--- src/rtl/fifo_4r.sv ---
// -----------------------------------------------------------------------------
// fifo_4r
//   Multi-pop FIFO with one write port and up to four pops per cycle,
//   first-word fall-through. The four oldest entries are presented
//   combinationally on packed lanes; the consumer chooses how many to take.
//   An empty FIFO forwards an accepted push straight to lane 0 (bypass), so a
//   producer/consumer pair can stream through it with zero added latency.
//
// Ports
//   clk         clock, all state updates on posedge
//   rst_n       synchronous reset, active-low
//   w_val       push w_data this cycle
//   w_data      push data
//   w_drop      push discarded because the FIFO is full (comb)
//   r_req       entries the consumer wants to pop, 0..4 (values >4 act as 4)
//   r_data_0..3 lane i = i-th oldest entry, all ones when lane not valid (comb)
//   r_vld       thermometer lane-valid mask, r_vld[i] = (i < avail) (comb)
//   r_cnt       entries actually popped = min(r_req, avail) (comb)
//   size        registered occupancy, 0..FIFO_DEPTH
//   full        registered, size == FIFO_DEPTH
//   data_avail  at least one lane valid (comb)
// -----------------------------------------------------------------------------
module fifo_4r #(
  parameter int FIFO_WIDTH = 32,
  parameter int FIFO_DEPTH = 16,
  parameter int CNT_WIDTH  = $clog2(FIFO_DEPTH) + 1
) (
  input  logic                  clk,
  input  logic                  rst_n,
  input  logic                  w_val,
  input  logic [FIFO_WIDTH-1:0] w_data,
  output logic                  w_drop,
  input  logic [2:0]            r_req,
  output logic [FIFO_WIDTH-1:0] r_data_0,
  output logic [FIFO_WIDTH-1:0] r_data_1,
  output logic [FIFO_WIDTH-1:0] r_data_2,
  output logic [FIFO_WIDTH-1:0] r_data_3,
  output logic [3:0]            r_vld,
  output logic [2:0]            r_cnt,
  output logic [CNT_WIDTH-1:0]  size,
  output logic                  full,
  output logic                  data_avail
);

  localparam int PTR_WIDTH = $clog2(FIFO_DEPTH);
  localparam int SUM_WIDTH = CNT_WIDTH + 1;
  localparam logic [FIFO_WIDTH-1:0] ELEM_NONE = '1;

  // ---------------------------------------------------------------------------
  // Helpers
  // ---------------------------------------------------------------------------

  // Requests above four are treated as four.
  function automatic logic [2:0] clamp_req(input logic [2:0] req);
    return (req > 3'd4) ? 3'd4 : req;
  endfunction

  function automatic logic [2:0] min3(input logic [2:0] a, input logic [2:0] b);
    return (a < b) ? a : b;
  endfunction

  // ---------------------------------------------------------------------------
  // State
  // ---------------------------------------------------------------------------
  logic [FIFO_WIDTH-1:0] mem [FIFO_DEPTH];
  logic [PTR_WIDTH-1:0]  head;
  logic [PTR_WIDTH-1:0]  tail;

  logic                  w_acc;
  logic [2:0]            avail;
  logic [2:0]            req_eff;
  logic [SUM_WIDTH-1:0]  size_next;
  logic [PTR_WIDTH-1:0]  rd_ptr [4];
  logic [FIFO_WIDTH-1:0] lane   [4];
  logic                  empty;

  // ---------------------------------------------------------------------------
  // Write side
  // ---------------------------------------------------------------------------
  // Acceptance looks only at the registered full flag: a pop in the same cycle
  // does not free space for a push until the following cycle.
  assign w_acc  = w_val & ~full;
  assign w_drop = w_val &  full;
  assign empty  = (size == '0);

  // ---------------------------------------------------------------------------
  // Read side
  // ---------------------------------------------------------------------------
  // With stored entries only storage is visible (at most four). When empty,
  // an accepted push is offered on lane 0 in the same cycle.
  always_comb begin
    avail = 3'd0;
    if (empty) begin
      avail = {2'b00, w_acc};
    end else if (size >= CNT_WIDTH'(4)) begin
      avail = 3'd4;
    end else begin
      avail = size[2:0];
    end
  end

  assign req_eff    = clamp_req(r_req);
  assign r_cnt      = min3(req_eff, avail);
  assign data_avail = (avail != 3'd0);

  always_comb begin
    for (int i = 0; i < 4; i++) begin
      r_vld[i] = (3'(i) < avail);
    end
  end

  // Lanes are masked to ELEM_NONE beyond avail so stale storage never leaks.
  // FIFO_DEPTH >= 8 keeps the four read pointers distinct.
  always_comb begin
    for (int i = 0; i < 4; i++) begin
      rd_ptr[i] = head + PTR_WIDTH'(i);
      lane[i]   = ELEM_NONE;
      if (r_vld[i]) begin
        lane[i] = empty ? w_data : mem[rd_ptr[i]];
      end
    end
  end

  assign r_data_0 = lane[0];
  assign r_data_1 = lane[1];
  assign r_data_2 = lane[2];
  assign r_data_3 = lane[3];

  // ---------------------------------------------------------------------------
  // Occupancy
  // ---------------------------------------------------------------------------
  // One extra bit of headroom; r_cnt never exceeds size + w_acc so the result
  // is never negative, and w_acc is blocked at DEPTH so it never overflows.
  assign size_next = {1'b0, size} + SUM_WIDTH'(w_acc) - SUM_WIDTH'(r_cnt);

  // ---------------------------------------------------------------------------
  // Register update
  // ---------------------------------------------------------------------------
  // A bypassed push is still written at tail; head advances past it in the
  // same edge, so both pointers stay in lock-step with the stored contents.
  always_ff @(posedge clk) begin
    if (!rst_n) begin
      head <= '0;
      tail <= '0;
      size <= '0;
      full <= 1'b0;
      for (int i = 0; i < FIFO_DEPTH; i++) begin
        mem[i] <= ELEM_NONE;
      end
    end else begin
      if (w_acc) begin
        mem[tail] <= w_data;
        tail      <= tail + PTR_WIDTH'(1);
      end
      head <= head + PTR_WIDTH'(r_cnt);
      size <= size_next[CNT_WIDTH-1:0];
      full <= (size_next == SUM_WIDTH'(FIFO_DEPTH));
    end
  end

endmodule

--- config.mk ---
export PLATFORM = ihp-sg13g2
export DESIGN_NAME = fifo_4r
export DESIGN_NICKNAME = d
export VERILOG_FILES = /design/src/rtl/fifo_4r.sv
export SDC_FILE = /design/constraint.sdc
export NUM_CORES = 2
export LEC_CHECK = 0
export BUFFER_PORTS_ARGS = -buffer_cell sg13g2_buf_2
export CORE_ASPECT_RATIO = 0.75
export CORE_UTILIZATION = 49
export DETAILED_ROUTE_END_ITERATION = 8
export GPL_TIMING_DRIVEN = 0
export PLACE_DENSITY = 0.69
export SLEW_MARGIN = 20
export SYNTH_ARGS = -nofsm -noshare
export SYNTH_HDL_FRONTEND = slang
export SYNTH_SLANG_ARGS = --single-unit
--- constraint.sdc ---
create_clock -name clk -period 1.4 [get_ports clk]
set_input_delay 0.21 -clock clk [delete_from_list [all_inputs] [get_ports clk]]
set_output_delay 0.21 -clock clk [all_outputs]
set_load 0.01 [all_outputs]
==> results.toml <==
[place]
dp_hpwl_mm = 280
io_buffer_count = 145
gp_routability_congestion = 0.683
place.detailed.instances = 5832
worst_setup_slack_before_clock_tree_synthesis_ps = -1830

[timing]
layout_setup_ws_ps = -1110
drv_fanout = 1
worstMarginPinSlew_ps = 517
finClkSkew_ps = 15.5
rsz0062_at_grt = "yes"
slew_violations = 0
clock.fmax_ghz = 0.398
final.period_utilization = 1.79
finalCriticalPeriod_ps = 2510
max-slew-margin-rel = 0.794
final_report_hold_violation_count = 0
setup_viol_count_final = 610
fin_setup_tns_ps = -231110

[cts]
clock_sink_count = 526
path_clk_slew_ps = 30
clock_path_buffers = 3
cts-buffers-inserted = 83
clk-insertion-delay-late_ps = 370
cts-root-buf = "buf_16"
cts.htree.levels = 4
cts_tree = "built"

[logic_synthesis]
synth_flop_cell = "dfrbpq_1"
top_area_cells_in_the_synthesized_netlist = "dfrbpq_1 35%, mux4_1 19%, nor2_1 11%"
post_synth_and_or_nand_nor_area_fraction = 0.201
synth_xor_xnor_area_share = 0.00337
synth.distinct_cells = 38
yosys-mux-area-fraction = 0.210
synth.top_cell.area_share = 0.352
synth_comb_area_leader = "multiplexers"
fraction_of_the_mapped_netlist_area_in_compound_gates = 0.125
synth_top_cell_by_area = "dfrbpq_1"
post_synth_instance_area_sq_mm = 0.0732
yosysMostFrequentCell = "nor2_1"
yosys_register_bits = 526
yosysWarningCount = 1
netlist_top_cells_count = "1067 x nor2_1, 678 x a21oi_1, 555 x buf_1, 526 x dfrbpq_1, 360 x mux4_1"
seq_area_frac_synth = 0.352
synth_cells = 4740
syn-mean-instance-area_sq_um = 15.5

[pwr]
power.switching_fraction = 0.357
power_frac_comb = 0.603
power_frac_seq = 0.218
intPower_mw = 55.5
vdd_drop_max_v = 0.0183
ratio_of_total_power_to_cell_area_mw_per_mm2 = 867
switching_power_mw = 30.9
power_frac_clock = 0.180
total_leakage_power_nw = 4040

[setup_path]
cp-start-kind = "flip-flop"
peak_fanout_along_the_critical_path = 5
crit_arrival_ps = 2300
critical_path_required_ps = 1190
critical_path.endpoint_type = "output port"
ff2ff_path_depth = 11
crit_path_category = "flip-flop to output port"

[global_routing]
grt_first_pass_wirelength_mm = 478
globalRoutemetal2Util = 0.448
grt_pass1_vias = 44949
grt.busiest_layer = "Metal2"
use_metal3 = 0.414
global_route.usage.total = 0.259
antenna_found_initial = 0
metal4_usage = 0.120
grt_max_degree = 17
gr-total-overflow = 0

[routing]
drc_errors = 0
routed-via-count = 50706
drtAntennaViolNets = 0
average_wire_per_standard_cell_um = 61.9
wirelength_mm = 381
drt_iter0_markers = 8774
1st_pass_router_iterations = 8
avgViaCountPerCell = 8.23

[outcome]
violations = "max-fanout violations, negative setup slack"
outcome = "finished with violations"

[job]
cap_viol_max_count = 0

[finish]
nFillCells = 6569
post_layout_cell_count = 6161
flow.area_growth_from_synthesis_pct = 36.1
num_antenna_cells = 0
ratio_of_cells_with_drive_above_1_in_the_final_layout = 0.192
fin_util = 0.672
design.final.nets = 6186

[die]
well_tap_count = 0
fp.dieH_um = 370
initial_utilization = 0.494
die_w_um = 481
die_area_sq_mm = 0.178
number_of_rows_created_at_floorplan = 88
core_sq_mm = 0.148
io_pins = 181

[hold_path]
timing.hold.worst.class = "input port to flip-flop"
worstHoldPathCells = 3
-- cell families (layout without fill, tap and decap cells) --
group	count (synthesis)	count (layout)
DFF	526	526
muxes	450	450
xor gates and xnor gates	17	17
AOI/OAI and AO/OA	944	944
buffers and inverters	915	1811
and+or+nand+nor	1887	1887
other	1	526
-- routing by layer --
metal | wire length [um] | share of wire | vias up
Metal1 | - | - | 19262
Metal4 | 76900 | 0.20 | 2764
Metal2 | 117000 | 0.31 | 21995
Metal3 | 149000 | 0.39 | 6685
Metal5 | 38600 | 0.10 | -
-- worst paths after layout --
check,from,end,slack (ps)
hold / removal,w_data[17],mem[1][17],140
setup / recovery,head[1],r_data_1[13],-1110
setup reg to reg,full,mem[5][11],-710
hold reg to reg,mem[11][22],mem[11][22],360
-- layout by cell type (no fill, tap or decap), drive strengths merged --
cell,n
nand4,5
mux4,360
mux2,90
dfrbpq,526
xor2,2
or3,15
nor2b,6
a22oi,70
tiehi,526
and3,4
inv,56
nand2,351
nor4,1
a21o,9
buf,1755
a221oi,75
nor3,41
nand3,205
nor2,1069
nand2b,60
nand3b,4
xnor2,15
a21oi,679
or2,30
o21ai,111
and2,96
-- critical path, stage by stage (launching register included) --
cell,delay [ps]
dfrbpq_2,220
buf_16,90
nand3_1,130
xnor2_1,210
buf_8,140
buf_16,80
buf_16,80
buf_16,80
buf_2,130
mux4_1,300
o21ai_1,150
a22oi_1,180
buf_2,140
-- registers in the layout (all words and copies together) (netlist names) --
name and cells:
mem 512, size 5, head 4, tail 4
full 1
-- stage by stage --
step / instance area (sq um) / total power [mW] / hold slack, ps
after floorplan: 77300 / 39.3 / 303
final: 99600 / 86.4 / 141
after global routing: 99600 / 85.1 / 70.3
after global placement: 78600 / 50.2 / 320
after detailed placement: 81600 / 53.2 / 325
after CTS: 97600 / 80.2 / 54.1
-- power groups by stage --
stage          Clock [mW]  Combinational, mW  Sequential [mW]
3_5_place_dp            0               34.3             18.9
3_3_place_gp            0               31.3             18.9
2_1_floorplan           0               20.5             18.9
4_1_cts              15.2               46.2             18.8
5_1_grt              15.8               50.6             18.8
6_report             15.5               52.0             18.8
-- final cells by class --
type	count	area [sq um]	area share
plain buffers	847	11000	0.111
clock buffers	97	4400	0.0442
clock inverters	1	7.26	0.0000728
inverters	55	357	0.00359
multi-input cells	3298	40100	0.402
flip-flops and latches	526	25800	0.259
tie cells	526	3820	0.0383
repair buffers	811	14200	0.142
-- timing repair --
| item | CTS | global route |
|---|---|---|
| resized for setup | 1334 | 225 |
| hold buffers | 0 | 0 |
| setup endpoints to repair | 655 | 654 |
| setup buffers | 176 | 95 |
| pin swaps | 206 | 150 |
Note: power is estimated with default switching activity, not from simulation.
